`src/rtl/mmio_ahblite_bridge.sv`:
```
`default_nettype none
// =============================================================================
// mmio_ahblite_bridge : single MMIO read/write requests -> AHB-Lite SINGLE xfers
// Rev 1.0
// =============================================================================
module mmio_ahblite_bridge #(
   parameter int ADDR_WIDTH = 32,
   parameter int DATA_WIDTH = 32
) (
   input  logic                      clk,
   input  logic                      rst,
   input  logic                      wr_en,
   input  logic [ADDR_WIDTH-1:0]     wr_addr,
   input  logic [DATA_WIDTH-1:0]     wr_data,
   input  logic [DATA_WIDTH/8-1:0]   wr_byteen,
   input  logic                      rd_en,
   input  logic [ADDR_WIDTH-1:0]     rd_addr,
   output logic                      req_ready,
   output logic                      wr_done,
   output logic                      rd_done,
   output logic [DATA_WIDTH-1:0]     rd_data,
   output logic                      err,
   output logic [ADDR_WIDTH-1:0]     haddr,
   output logic [1:0]                htrans,
   output logic                      hwrite,
   output logic [2:0]                hsize,
   output logic [2:0]                hburst,
   output logic [3:0]                hprot,
   output logic                      hmastlock,
   output logic [DATA_WIDTH-1:0]     hwdata,
   input  logic [DATA_WIDTH-1:0]     hrdata,
   input  logic                      hready,
   input  logic                      hresp
);

   localparam int BW = DATA_WIDTH / 8;
   localparam int LB = $clog2(BW);

   localparam logic [1:0] HTRANS_IDLE   = 2'b00;
   localparam logic [1:0] HTRANS_NONSEQ = 2'b10;

   typedef enum logic [1:0] {
      S_IDLE = 2'd0,
      S_ADDR = 2'd1,
      S_DATA = 2'd2,
      S_RESP = 2'd3
   } state_t;

   state_t                 state_q, state_d;
   logic [ADDR_WIDTH-1:0]  haddr_q, haddr_d;
   logic [1:0]             htrans_q, htrans_d;
   logic                   hwrite_q, hwrite_d;
   logic [2:0]             hsize_q, hsize_d;
   logic [DATA_WIDTH-1:0]  hwdata_q, hwdata_d;
   logic [DATA_WIDTH-1:0]  wdata_q, wdata_d;
   logic [DATA_WIDTH-1:0]  rd_data_q, rd_data_d;
   logic                   dir_wr_q, dir_wr_d;
   logic                   err_rec_q, err_rec_d;
   logic                   req_ready_q, req_ready_d;
   logic                   wr_done_q, wr_done_d;
   logic                   rd_done_q, rd_done_d;
   logic                   err_q, err_d;

   // Byte lanes below the bus width are implied by byteen/size, never used directly.
   logic unused_addr_lsbs;
   assign unused_addr_lsbs = ^{wr_addr[LB-1:0], rd_addr[LB-1:0]};

   // Legal byteen: a run of 2**s ones starting at a multiple of 2**s.
   logic          be_legal;
   logic [2:0]    be_size;
   logic [LB-1:0] be_low;

   always_comb begin
      be_legal = 1'b0;
      be_size  = '0;
      be_low   = '0;
      for (int s = 0; s <= LB; s++) begin
         for (int k = 0; k < BW; k++) begin
            if (((k % (1 << s)) == 0) &&
                (wr_byteen == (BW'((1 << (1 << s)) - 1) << k))) begin
               be_legal = 1'b1;
               be_size  = 3'(s);
               be_low   = LB'(k);
            end
         end
      end
   end

   always_comb begin
      state_d   = state_q;
      haddr_d   = haddr_q;
      htrans_d  = htrans_q;
      hwrite_d  = hwrite_q;
      hsize_d   = hsize_q;
      hwdata_d  = hwdata_q;
      wdata_d   = wdata_q;
      rd_data_d = rd_data_q;
      dir_wr_d  = dir_wr_q;
      err_rec_d = err_rec_q;

      case (state_q)
         S_IDLE: begin
            if (wr_en) begin
               dir_wr_d = 1'b1;
               wdata_d  = wr_data;
               if (be_legal) begin
                  haddr_d   = {wr_addr[ADDR_WIDTH-1:LB], be_low};
                  hsize_d   = be_size;
                  hwrite_d  = 1'b1;
                  htrans_d  = HTRANS_NONSEQ;
                  err_rec_d = 1'b0;
                  state_d   = S_ADDR;
               end else begin
                  err_rec_d = 1'b1;
                  state_d   = S_RESP;
               end
            end else if (rd_en) begin
               dir_wr_d  = 1'b0;
               haddr_d   = {rd_addr[ADDR_WIDTH-1:LB], {LB{1'b0}}};
               hsize_d   = 3'(LB);
               hwrite_d  = 1'b0;
               htrans_d  = HTRANS_NONSEQ;
               err_rec_d = 1'b0;
               state_d   = S_ADDR;
            end
         end
         S_ADDR: begin
            if (hready) begin
               htrans_d = HTRANS_IDLE;
               if (dir_wr_q) begin
                  hwdata_d = wdata_q;
               end
               state_d = S_DATA;
            end
         end
         S_DATA: begin
            if (hready) begin
               err_rec_d = hresp;
               if (!dir_wr_q && !hresp) begin
                  rd_data_d = hrdata;
               end
               state_d = S_RESP;
            end
         end
         default: begin
            state_d = S_IDLE;
         end
      endcase

      // Status outputs are registered so they line up with the RESP state.
      req_ready_d = (state_d == S_IDLE);
      wr_done_d   = (state_d == S_RESP) &&  dir_wr_d;
      rd_done_d   = (state_d == S_RESP) && !dir_wr_d;
      err_d       = (state_d == S_RESP) &&  err_rec_d;
   end

   always_ff @(posedge clk or posedge rst) begin
      if (rst) begin
         state_q     <= S_IDLE;
         haddr_q     <= '0;
         htrans_q    <= HTRANS_IDLE;
         hwrite_q    <= 1'b0;
         hsize_q     <= '0;
         hwdata_q    <= '0;
         wdata_q     <= '0;
         rd_data_q   <= '0;
         dir_wr_q    <= 1'b0;
         err_rec_q   <= 1'b0;
         req_ready_q <= 1'b1;
         wr_done_q   <= 1'b0;
         rd_done_q   <= 1'b0;
         err_q       <= 1'b0;
      end else begin
         state_q     <= state_d;
         haddr_q     <= haddr_d;
         htrans_q    <= htrans_d;
         hwrite_q    <= hwrite_d;
         hsize_q     <= hsize_d;
         hwdata_q    <= hwdata_d;
         wdata_q     <= wdata_d;
         rd_data_q   <= rd_data_d;
         dir_wr_q    <= dir_wr_d;
         err_rec_q   <= err_rec_d;
         req_ready_q <= req_ready_d;
         wr_done_q   <= wr_done_d;
         rd_done_q   <= rd_done_d;
         err_q       <= err_d;
      end
   end

   assign req_ready = req_ready_q;
   assign wr_done   = wr_done_q;
   assign rd_done   = rd_done_q;
   assign rd_data   = rd_data_q;
   assign err       = err_q;
   assign haddr     = haddr_q;
   assign htrans    = htrans_q;
   assign hwrite    = hwrite_q;
   assign hsize     = hsize_q;
   assign hwdata    = hwdata_q;
   assign hburst    = 3'b000;
   assign hprot     = 4'b0011;
   assign hmastlock = 1'b0;

endmodule
`default_nettype wire
```
`config.mk`:
```
export PLATFORM = asap7
export DESIGN_NAME = mmio_ahblite_bridge
export DESIGN_NICKNAME = d
export VERILOG_FILES = /design/src/rtl/mmio_ahblite_bridge.sv
export SDC_FILE = /design/constraint.sdc
export NUM_CORES = 1
export LEC_CHECK = 0
export ABC_AREA = 0
export BUFFER_PORTS_ARGS = -buffer_cell BUFx3_ASAP7_75t_R
export CAP_MARGIN = 10
export CELL_PAD_IN_SITES_DETAIL_PLACEMENT = 0
export CELL_PAD_IN_SITES_GLOBAL_PLACEMENT = 2
export CORE_AREA = 0.8 0.8 18.2 18.4
export CORNER = WC
export DETAILED_ROUTE_END_ITERATION = 10
export DIE_AREA = 0 0 19 19.2
export PLACE_DENSITY = 0.84
export SLEW_MARGIN = 20
export SYNTH_ARGS = -nofsm -noshare
export SYNTH_HDL_FRONTEND = slang
export SYNTH_SLANG_ARGS = --single-unit
export TNS_END_PERCENT = 10
```
`constraint.sdc`:
```
# times in ps, capacitances in fF
create_clock -name clk -period 1110 [get_ports clk]
set_input_delay 55.5 -clock clk [delete_from_list [all_inputs] [get_ports clk]]
set_output_delay 55.5 -clock clk [all_outputs]
set_load 1 [all_outputs]
```
# After elaboration in Yosys (flattened, before gate mapping)
# Index checks and enable logic that the tools add are counted.
[word_totals]
inputBits = 138
out_inout_bits = 114
register_bits = 142
[op_classes]
eq_ne = 14
n_reduce_logical = 16
mux = 44
[ops]
columns = ["cell", "n"]
rows = [
  ["two-way mux 32 bit", 3],
  ["two-way mux 2 bit", 14],
  ["two-way mux 1 bit", 19],
  ["two-way mux 3 bit", 5],
  ["== test 4 bit (second input constant)", 3],
  ["AND reduction 3 bit", 3],
  ["== test 4 x 2 -> 1 bit (second input constant)", 2],
  ["inequality test 3 bit (second input constant)", 2],
  ["case mux 2 bit (3 select lines)", 1],
  ["== test 2 bit (second input constant)", 2],
  ["== test 4 x 1 -> 1 bit (second input constant)", 1],
  ["== test 4 x 3 -> 1 bit (second input constant)", 1],
  ["logical AND 1 bit", 4],
  ["logical NOT 2 bit", 2],
  ["case mux 2 bit (2 select lines)", 1],
  ["AND reduction 4 bit", 1],
  ["nonzero test 2 bit", 2],
  ["logical NOT 1 bit", 3],
  ["== test 2 x 1 -> 1 bit (second input constant)", 1],
  ["inequality test 2 x 1 -> 1 bit (second input constant)", 1],
  ["inequality test 2 bit (second input constant)", 1],
  ["case mux 1 bit (2 select lines)", 1],
  ["AND reduction 2 bit", 1],
]

# Longest topological paths before layout
# Gate-level depths: netlist of run 1.
[depth]
depth_word = 13
ltp_mapped = 7
ltp_nobuf = 4

# Worst setup path before layout of run 1
# OpenSTA, ideal clock, no wires.
[synth_path]
path_type = "register to register"
startpoint = "register state_q[1]"
endpoint = "register haddr_q[0], in the netlist haddr[0]"
setup_slack_ps = 740.3
stages_incl_launch_ff = 8
t_arrival_ps = 336.7
setup_ps = 33.0
synth_period_minus_slack_ps = 369.7
required_ps = 1077.0
cell_sequence = "DFFASRHQNx1 -> BUFx3 -> OA211x2 -> INVx1 -> AO31x2 -> BUFx6f -> AO32x1 -> BUFx3"
[synth_via]
elab_chain_cells = 2
[synth_rtl]
columns = ["item", "line", "source"]
rows = [
  ["from (decl)", "49", "state_t state_q, state_d;"],
  ["from (signal assigned)", "174", "state_q <= state_d;"],
  ["logical NOT 2 bit", "101", "case (state_q)"],
  ["AND reduction 3 bit (no source line)", "n/a", ""],
  ["to (signal assigned)", "175", "haddr_q <= haddr_d;"],
  ["to (decl)", "50", "logic [ADDR_WIDTH-1:0] haddr_q, haddr_d;"],
]
# Every way passes these cells.
# A chain may end at the register's enable or synchronous reset.

# Worst setup path in the final report of run 1
[layout_path]
startpoint = "register state_q[1]"
endpoint = "register haddr_q[1], in the netlist haddr[1]"
# The elaborated chain is that of the path after synthesis.

==> flow_summary.yaml, run 1 <==
timing:
  finalHoldViolations: 0
  fmaxAchievable_mhz: 1550
  setup_ws_ps: 464
  max_slew.worst_pin.slew_ps: 231
  relSlewSlack: 0.278
  grt_setup_unrepaired: "false"
  finalSetupTns_ps: 0
  skew_ps: 7.53
  finalCritPeriodShare: 0.582
  whs_ps: 9.91
  setup_violations: 0
  report.final.slew_viol_count: 0
  post-route-min-period_ps: 646
pwr:
  power.density_mw_per_mm2: 4160
  p_total_w: 0.000601
  p_leak_nw: 1480
  vdd_drop_max_mv: 1.06
global_routing:
  track_usage: 0.0750
  grt_max_degree: 66
  grt_pass1_wl_um: 3530
  grt_remaining_overflow: 0
  grt_pass1_vias: 7450
critical_path:
  cp.required_ps: 1200
  setup.worst_path.start_class: "flip-flop"
  crit_fanout: 34
  cp_cell_sequence: "OA211x2 > INVx1 > AO31x2 > BUFx2 > AO32x1"
  path_class: "flip-flop to flip-flop"
  critPathCaptureType: "flip-flop"
  slowest_delay_ps: 139
  crit_slowest_cell: "OA211x2"
  cp.arrival_ps: 735
die:
  start_util: 0.321
  die_x_um: 19
  die-area_um2: 365
  core_area_um2: 305
  die_y_um: 19.2
  ioPinCount: 252
  rows: 65
synth:
  synth-seq-cells: 139
  synthFlopType: "DFFASRHQNx1"
  ys_types: 29
  synth_largest_area_cell: "DFFASRHQNx1"
  synth_area_um2: 98.0
  yosysWarnings: 1
  async_flop_share: 1.00
  synth_seq_area_share: 0.538
  synth_area_leaders: "DFFASRHQNx1, NAND2x1, OA21x2, INVx1, AOI22x1"
  syn_inst: 665
  avgSynthCellArea_um2: 0.147
  synth_top_area_frac: 0.538
placement:
  io_buffers: 237
  dp_hpwl_um: 1540
  place.gp.congestion: 0.547
  dp_slack_ps: 457
finish:
  fin_nets: 1361
  area_delta_synth_final_pct: 47.5
  final_common_cell: "BUFx3"
  drive_gt1_frac: 0.502
  fillers: 1634
  regArea_um2: 52.7
  multi_input_area_um2: 33.6
  antenna_cells: 0
  final_core_util: 0.474
  mostFrequentLayoutCells: "BUFx3, BUFx2, TIEHIx1, INVx1, DFFASRHQNx1"
clock_tree:
  htree_num_levels: 4
  clk_pin_slew_ps: 21
  cts_resized: 0
  clock_latency_ps: 123
  cts_buffers: 17
  clk_path_buf_depth: 2
  clock-sinks: 139
  cts_tree: "built"
  clock-root-buffer: "BUFx4"
drt:
  drt-wirelength-per-cell_um: 1.62
  drt_iter0_markers: 153
  dr.max_layer_used: "M5"
  ant_nets: 0
  drc_errors: 0
  wl_m2_um: 853
  m3_length_um: 1010
  vias: 7668
  routed_wl_um: 2210
  viasPerCell: 5.63
  drtPass1Iterations: 4
  route.m4.wl_um: 254
job:
  max-cap-violations: 0
run_status:
  status: "complete, no violations"
min_path:
  hold_class: "input port to flip-flop"
[synthesized netlist by cell type (all sizes together) (2+ instances only)]
cell type / count
INV: 141
DFFASRHQN: 139
NAND2: 131
OA21: 99
BUF: 55
OA211: 32
AOI22: 31
AO21: 6
AND4: 5
AND2: 4
AND3: 3
NOR2: 3
AO32: 2
AOI21: 2
OR2: 2
OR4: 2
[what timing repair did]
item                      in CTS  in global routing
hold buffers                 199                  1
setup buffers                  0                  0
hold endpoints to repair     148                  1
[stage by stage]
stage	instances	cell area [µm²]
finish	1363	145
global route	1363	145
global placement	1132	124
floorplan	812	104
CTS	1360	144
detailed placement	1132	124
[metal layers]
layer  vias to the layer above  global-route usage
M1                        3038                   -
M2                        4081               0.162
M3                         432               0.145
M4                         117              0.0393
M5                           0              0.0232
M6                           0                   0
M7                           -                   0
[worst paths after layout]
path / from / to / cells past startpoint / slack (ps)
max reg2reg: state_q[1] / haddr[1] / 5 / 464
min in group asynchronous: rst / hwdata[1] / 4 / 17
max: state_q[1] / haddr[1] / 5 / 464
min reg2reg: haddr[7] / haddr[7] / 1 / 83
max in group asynchronous: rst / req_ready / 5 / 845
min: hready / state_q[1] / 4 / 10
[area by class of cell]
class	instances	share of cell area
clock buffers	26	0.0340
well taps	130	0.0262
tie cells	149	0.0451
inverters	141	0.0431
multi-input cells	328	0.232
flip-flops and latches	139	0.365
repair buffers	447	0.253
clock inverters	3	0.00182
[sequential cells by signal (all words and copies together) (netlist names)]
register / count
hwrite: 1
dir_wr_q: 1
wr_done: 1
req_ready: 1
haddr: 32
wdata_q: 32
rd_done: 1
htrans: 1
hsize: 2
hwdata: 32
state_q: 2
err: 1
rd_data: 32
[cell families (layout without fill, tap and decap cells)]
kind of cell	after synthesis	in the layout	synth area share
AND/OR/NAND/NOR	151	151	0.136
XOR/XNOR	1	1	0.00164
other	2	149	0.000893
buffers and inverters	196	617	0.119
flip-flops	139	139	0.538
AO/OA/AOI/OAI	176	176	0.205
[critical path: cells and delay by family (launching register included)]
| kind | cells | cell delay (ps) |
|---|---|---|
| compound gates | 3 | 308 |
| buf+inv | 2 | 168 |
| flops | 1 | 132 |
[power breakdown]
| part | internal, W | leakage [nW] | switching [W] |
|---|---|---|---|
| registers | 0.000204 | 373 | 0.0000354 |
| clock network | 0.0000720 | 104 | 0.0000434 |
| logic | 0.000146 | 1000 | 0.0000994 |
| total | 0.000421 | 1480 | 0.000178 |
Power figures use the tool's default switching activity.
==> run 2, diff against run 1 <==
--- a/config.mk
+++ b/config.mk
@@ -10,11 +10,11 @@
 export CAP_MARGIN = 10
 export CELL_PAD_IN_SITES_DETAIL_PLACEMENT = 0
 export CELL_PAD_IN_SITES_GLOBAL_PLACEMENT = 2
-export CORE_AREA = 0.8 0.8 18.2 18.4
+export CORE_AREA = 0.8 0.8 19 19.2
 export CORNER = WC
 export DETAILED_ROUTE_END_ITERATION = 10
-export DIE_AREA = 0 0 19 19.2
-export PLACE_DENSITY = 0.84
+export DIE_AREA = 0 0 19.8 20
+export PLACE_DENSITY = 0.81
 export SLEW_MARGIN = 20
 export SYNTH_ARGS = -nofsm -noshare
 export SYNTH_HDL_FRONTEND = slang
==> constraint.sdc (replaced) <==
# times in ps, capacitances in fF
create_clock -name clk -period 568 [get_ports clk]
set_input_delay 28.4 -clock clk [delete_from_list [all_inputs] [get_ports clk]]
set_output_delay 28.4 -clock clk [all_outputs]
set_load 1 [all_outputs]
==> run 2 against run 1 <==
Sequential share of layout area shrank 2.9 points; count of clock-buffer cells in the layout decreased by 8; routed wire length increased by 6.1%; critical path depth grew 1; non-clock buffer count is 148 higher; sequential cell count unchanged; maximum frequency increased by 26%; clock skew is 0.32 ps higher; largest power group unchanged; global-route usage fell by 0.30 points; via count increased by 9.5%; die area up 8.6%; largest cell class unchanged; sequential power rose by 95%.
==> flow_summary.yaml, run 2 (synthesized netlist as in run 1, its figures left out) <==
run_status:
  status: "complete, no violations"
global_routing:
  gr-usage-m3: 0.145
  grt_pass1_wl_um: 3700
  use_m2: 0.153
  grt_pass1_vias: 7926
  track_usage: 0.0720
  grt_remaining_overflow: 0
  grt-busiest-layer: "M2"
  grt_max_degree: 94
  use_m4: 0.0291
drt:
  drt-wirelength-per-cell_um: 1.54
  vias: 8397
  m3_length_um: 1150
  route.m4.wl_um: 229
  ant_nets: 0
  drc_errors: 0
  routed_wl_um: 2350
  wl_m2_um: 856
  viasPerCell: 5.52
  drt_iter0_markers: 137
  drtPass1Iterations: 3
clock_tree:
  htree_num_levels: 4
  cts_buffers: 17
  clock_latency_ps: 124
  clk_pin_slew_ps: 24
  clk_path_buf_depth: 2
  ctsHoldBuffers: 238
  cts_setup_buffers: 0
  cts_resized: 0
  clock-sinks: 139
  cts_tree: "built"
  clock-root-buffer: "BUFx4"
finish:
  final_common_cell: "BUFx2"
  fin_nets: 1509
  antenna_cells: 0
  mostFrequentLayoutCells: "BUFx2, BUFx3, TIEHIx1, INVx1, DFFASRHQNx1"
  drive_gt1_frac: 0.556
  fin_cells: 1520
  area_delta_synth_final_pct: 60.2
timing:
  finalSetupTns_ps: 0
  setup_violations: 0
  finalCritPeriodShare: 0.902
  fmaxAchievable_mhz: 1950
  finalHoldViolations: 0
  report.final.slew_viol_count: 0
  max_slew.worst_pin.slew_ps: 193
  relSlewSlack: 0.398
  post-route-min-period_ps: 512
  skew_ps: 7.85
  grt_setup_unrepaired: "false"
pwr:
  p_int_w: 0.000875
  clkPwrFrac: 0.176
  power.density_mw_per_mm2: 8100
  pwr-share-comb: 0.456
  p_total_w: 0.00127
  p_switching_w: 0.000395
  p_leak_nw: 1640
  p_seq_frac: 0.367
  vdd_drop_max_mv: 2.58
  switching_share: 0.311
die:
  core_area_um2: 333
  die_y_um: 20
  start_util: 0.294
  die_x_um: 19.8
  rows: 68
  die-area_um2: 396
  ioPinCount: 252
critical_path:
  setup.worst_path.start_class: "flip-flop"
  path_class: "flip-flop to flip-flop"
  slowest_delay_ps: 136
  crit_path_frequent_cell: "BUFx2"
  critPathCaptureType: "flip-flop"
  cp.arrival_ps: 602
  cp_cell_sequence: "OA211x2 > BUFx2 > OA211x2 > BUFx2 > AOI22x1 > BUFx2"
  cp.required_ps: 658
  crit_fanout: 33
  r2r_setup_slack_ps: 56
  crit_slowest_cell: "DFFASRHQNx1"
placement:
  io_buffers: 237
  dp_hpwl_um: 1570
  place.gp.congestion: 0.546
  dp.cells: 1146
min_path:
  hold_class: "input port to flip-flop"
job:
  max-cap-violations: 0
==> run 2: metrics by stage <==
step            util  hold WS, ps  setup WS (ps)  instance area [µm²]
2_1_floorplan      -         43.2            116                  104
3_3_place_gp   0.377         66.6            110                  125
3_5_place_dp   0.377         66.8            110                  125
4_1_cts        0.447        -45.0           56.7                  149
5_1_grt        0.471         2.01           35.9                  157
6_report       0.471         9.22           55.8                  157
==> run 2: routing by layer <==
layer | part of all wire | vias to the layer above
M5 | 0.048 | 0
M4 | 0.098 | 166
M3 | 0.49 | 444
M1 | - | 3337
M7 | 0 | -
M6 | 0 | 0
M2 | 0.36 | 4450
==> run 2: path summary, 6_finish.rpt <==
| check | start | end | depth (start not counted) |
|---|---|---|---|
| max | state_q[0] | haddr[14] | 6 |
| min | hready | state_q[1] | 5 |
| max reg2reg | state_q[0] | haddr[14] | 6 |
| min reg2reg | wdata_q[6] | hwdata[6] | 2 |
| max in group asynchronous | rst | rd_data[21] | 8 |
| min in group asynchronous | rst | haddr[27] | 6 |
==> run 2: area by class of cell <==
class	instances	area, µm²
Fill cell	1851	176
Sequential cell	139	52.7
Timing Repair Buffer	595	48.0
Multi-Input combinational cell	328	33.6
Tie cell	149	6.52
Inverter	141	6.25
Tap cell	136	3.97
Clock buffer	18	3.57
Clock inverter	14	2.41
==> run 2: critical path, delay by kind of cell (launching register included) <==
kind	cells	cell delay [ps]
flops	1	136
compound gates	3	191
buf+inv	3	147
==> run 2: power groups by stage <==
stage / sequential, W / clock, W / combinational [W]
2_1_floorplan: 0.000462 / 0 / 0.000309
3_3_place_gp: 0.000472 / 0 / 0.000459
3_5_place_dp: 0.000472 / 0 / 0.000461
4_1_cts: 0.000468 / 0.000229 / 0.000546
5_1_grt: 0.000475 / 0.000237 / 0.000615
6_report: 0.000467 / 0.000224 / 0.000580
==> run 3, diff against run 2 <==
--- a/config.mk
+++ b/config.mk
@@ -10,10 +10,10 @@
 export CAP_MARGIN = 10
 export CELL_PAD_IN_SITES_DETAIL_PLACEMENT = 0
 export CELL_PAD_IN_SITES_GLOBAL_PLACEMENT = 2
-export CORE_AREA = 0.8 0.8 19 19.2
+export CORE_AREA = 1 1 19.2 19.4
 export CORNER = WC
 export DETAILED_ROUTE_END_ITERATION = 10
-export DIE_AREA = 0 0 19.8 20
+export DIE_AREA = 0 0 20.2 20.4
 export PLACE_DENSITY = 0.81
 export SLEW_MARGIN = 20
 export SYNTH_ARGS = -nofsm -noshare
==> run 3 against run 2 <==
Clock power up 2%; final area down 0.85%; clock skew up 0.45 ps; maximum frequency down 0.34%; register-to-register slack worse by 2 ps; critical path type unchanged; critical endpoint is now haddr[31]; largest cell class unchanged; largest power group unchanged; highest routed layer unchanged.
==> flow_summary.yaml, run 3 (synthesized netlist as in run 1, its figures left out) <==
run_status:
  status: "complete, no violations"
drt:
  viasPerCell: 5.54
  drtPass1Iterations: 3
  vias: 8398
  ant_nets: 0
  routed_wl_um: 2420
  drt_iter0_markers: 165
  drt-wirelength-per-cell_um: 1.60
  dr.max_layer_used: "M5"
  m3_length_um: 1150
  wl_m2_um: 889
  drc_errors: 0
  route.m4.wl_um: 274
finish:
  area_delta_synth_final_pct: 58.8
  fillers: 1792
  antenna_cells: 0
  drive_gt1_frac: 0.556
  fin_nets: 1507
  fin_cells: 1516
  final_common_cell: "BUFx2"
  mostFrequentLayoutCells: "BUFx2, BUFx3, TIEHIx1, INVx1, DFFASRHQNx1"
  final_core_util: 0.474
global_routing:
  grt_pass1_vias: 7969
  grt_pass1_wl_um: 3810
  track_usage: 0.0718
  grt_max_degree: 83
  grt_remaining_overflow: 0
critical_path:
  worst-path-buf-inv: 3
  cp.arrival_ps: 605
  r2r_setup_slack_ps: 54
  path_class: "flip-flop to flip-flop"
  crit_fanout: 33
  setup.worst_path.start_class: "flip-flop"
  r2r_start: "state_q[0]"
  cp_cell_sequence: "OA211x2 > BUFx2 > OA211x2 > BUFx2 > AOI22x1 > BUFx2"
  critPathCaptureType: "flip-flop"
  crit_slowest_cell: "DFFASRHQNx1"
  timing.rr.end: "haddr[31]"
  critical-path-top-delay-family: "compound AO/OA/AOI/OAI gates"
  cp.required_ps: 659
  crit_path_frequent_cell: "BUFx2"
  r2r_cells: 6
  slowest_delay_ps: 136
  path_depth: 6
pwr:
  power.density_mw_per_mm2: 8210
  p_leak_nw: 1630
  vdd_drop_max_mv: 2.67
die:
  die-area_um2: 412
  core_area_um2: 328
  rows: 67
  die_y_um: 20.4
  ioPinCount: 252
  start_util: 0.299
  die_x_um: 20.2
timing:
  report.final.slew_viol_count: 0
  skew_ps: 8.30
  max_slew.worst_pin.slew_ps: 220
  finalSetupTns_ps: 0
  post-route-min-period_ps: 514
  grt_setup_unrepaired: "false"
  fmaxAchievable_mhz: 1950
  setup_violations: 0
  whs_ps: 3.30
  finalCritPeriodShare: 0.905
  relSlewSlack: 0.312
  finalHoldViolations: 0
placement:
  io_buffers: 237
  place.gp.congestion: 0.549
  dp_hpwl_um: 1630
  dp.cells: 1146
min_path:
  hold_class: "input port to async pin"
clock_tree:
  clock-root-buffer: "BUFx4"
  htree_num_levels: 4
  cts_resized: 0
  clock-sinks: 139
  clock_latency_ps: 123
  clk_pin_slew_ps: 23
  ctsHoldBuffers: 239
  cts_tree: "built"
  clk_path_buf_depth: 2
  cts_buffers: 17
  cts_setup_buffers: 0
job:
  max-cap-violations: 0
## run 3: cell types whose count changed in the layout (fill, tap and decap cells not counted), sizes merged
| cell | change |
|---|---|
| BUF | +2 |
| CKINVDC | -3 |
| INV | -1 |
## run 3: worst reg2reg max path, delay by kind of cell (launching register included)
family,cells,stage delay (ps)
AO/OA/AOI/OAI,3,200
buffers and inverters,3,146
flip-flops,1,136
## run 3: final cells by class
class | count | area [µm²] | area share
flip-flops and latches | 139 | 52.7 | 0.339
repair buffers | 593 | 47.2 | 0.303
multi-input cells | 328 | 33.6 | 0.216
tie cells | 149 | 6.52 | 0.0419
inverters | 141 | 6.25 | 0.0402
clock buffers | 22 | 4.36 | 0.0280
well taps | 134 | 3.91 | 0.0251
clock inverters | 10 | 1.14 | 0.00731
## run 3: per-stage QoR
stage | power (W) | setup slack, ps | area, µm²
4_1_cts | 0.00125 | 55.6 | 148
2_1_floorplan | 0.000771 | 116 | 104
3_3_place_gp | 0.000931 | 91.0 | 125
5_1_grt | 0.00133 | 38.8 | 156
3_5_place_dp | 0.000933 | 88.7 | 125
6_report | 0.00128 | 54.1 | 156
## run 3: worst max-delay path by stage
stage | from | endpoint | slack (ps)
2_1_floorplan | rst | req_ready | 116
3_3_place_gp | state_q[0] | rd_data[23] | 91
3_5_place_dp | state_q[0] | rd_data[16] | 89
4_1_cts | state_q[0] | haddr[6] | 56
5_1_grt | state_q[0] | haddr[2] | 39
6_report | state_q[0] | haddr[31] | 54
## run 3: per-layer routing
layer | vias to the layer above | GRT usage
M6 | 0 | 0
M5 | 0 | 0.0220
M4 | 133 | 0.0390
M2 | 4499 | 0.150
M7 | - | 0
M3 | 433 | 0.142
M1 | 3333 | -
## run 3: where the power goes
group	switching (W)	leakage [nW]	total, W	internal [W]
clock network	0.0000970	105	0.000229	0.000132
registers	0.0000692	373	0.000468	0.000398
logic	0.000220	1150	0.000580	0.000359
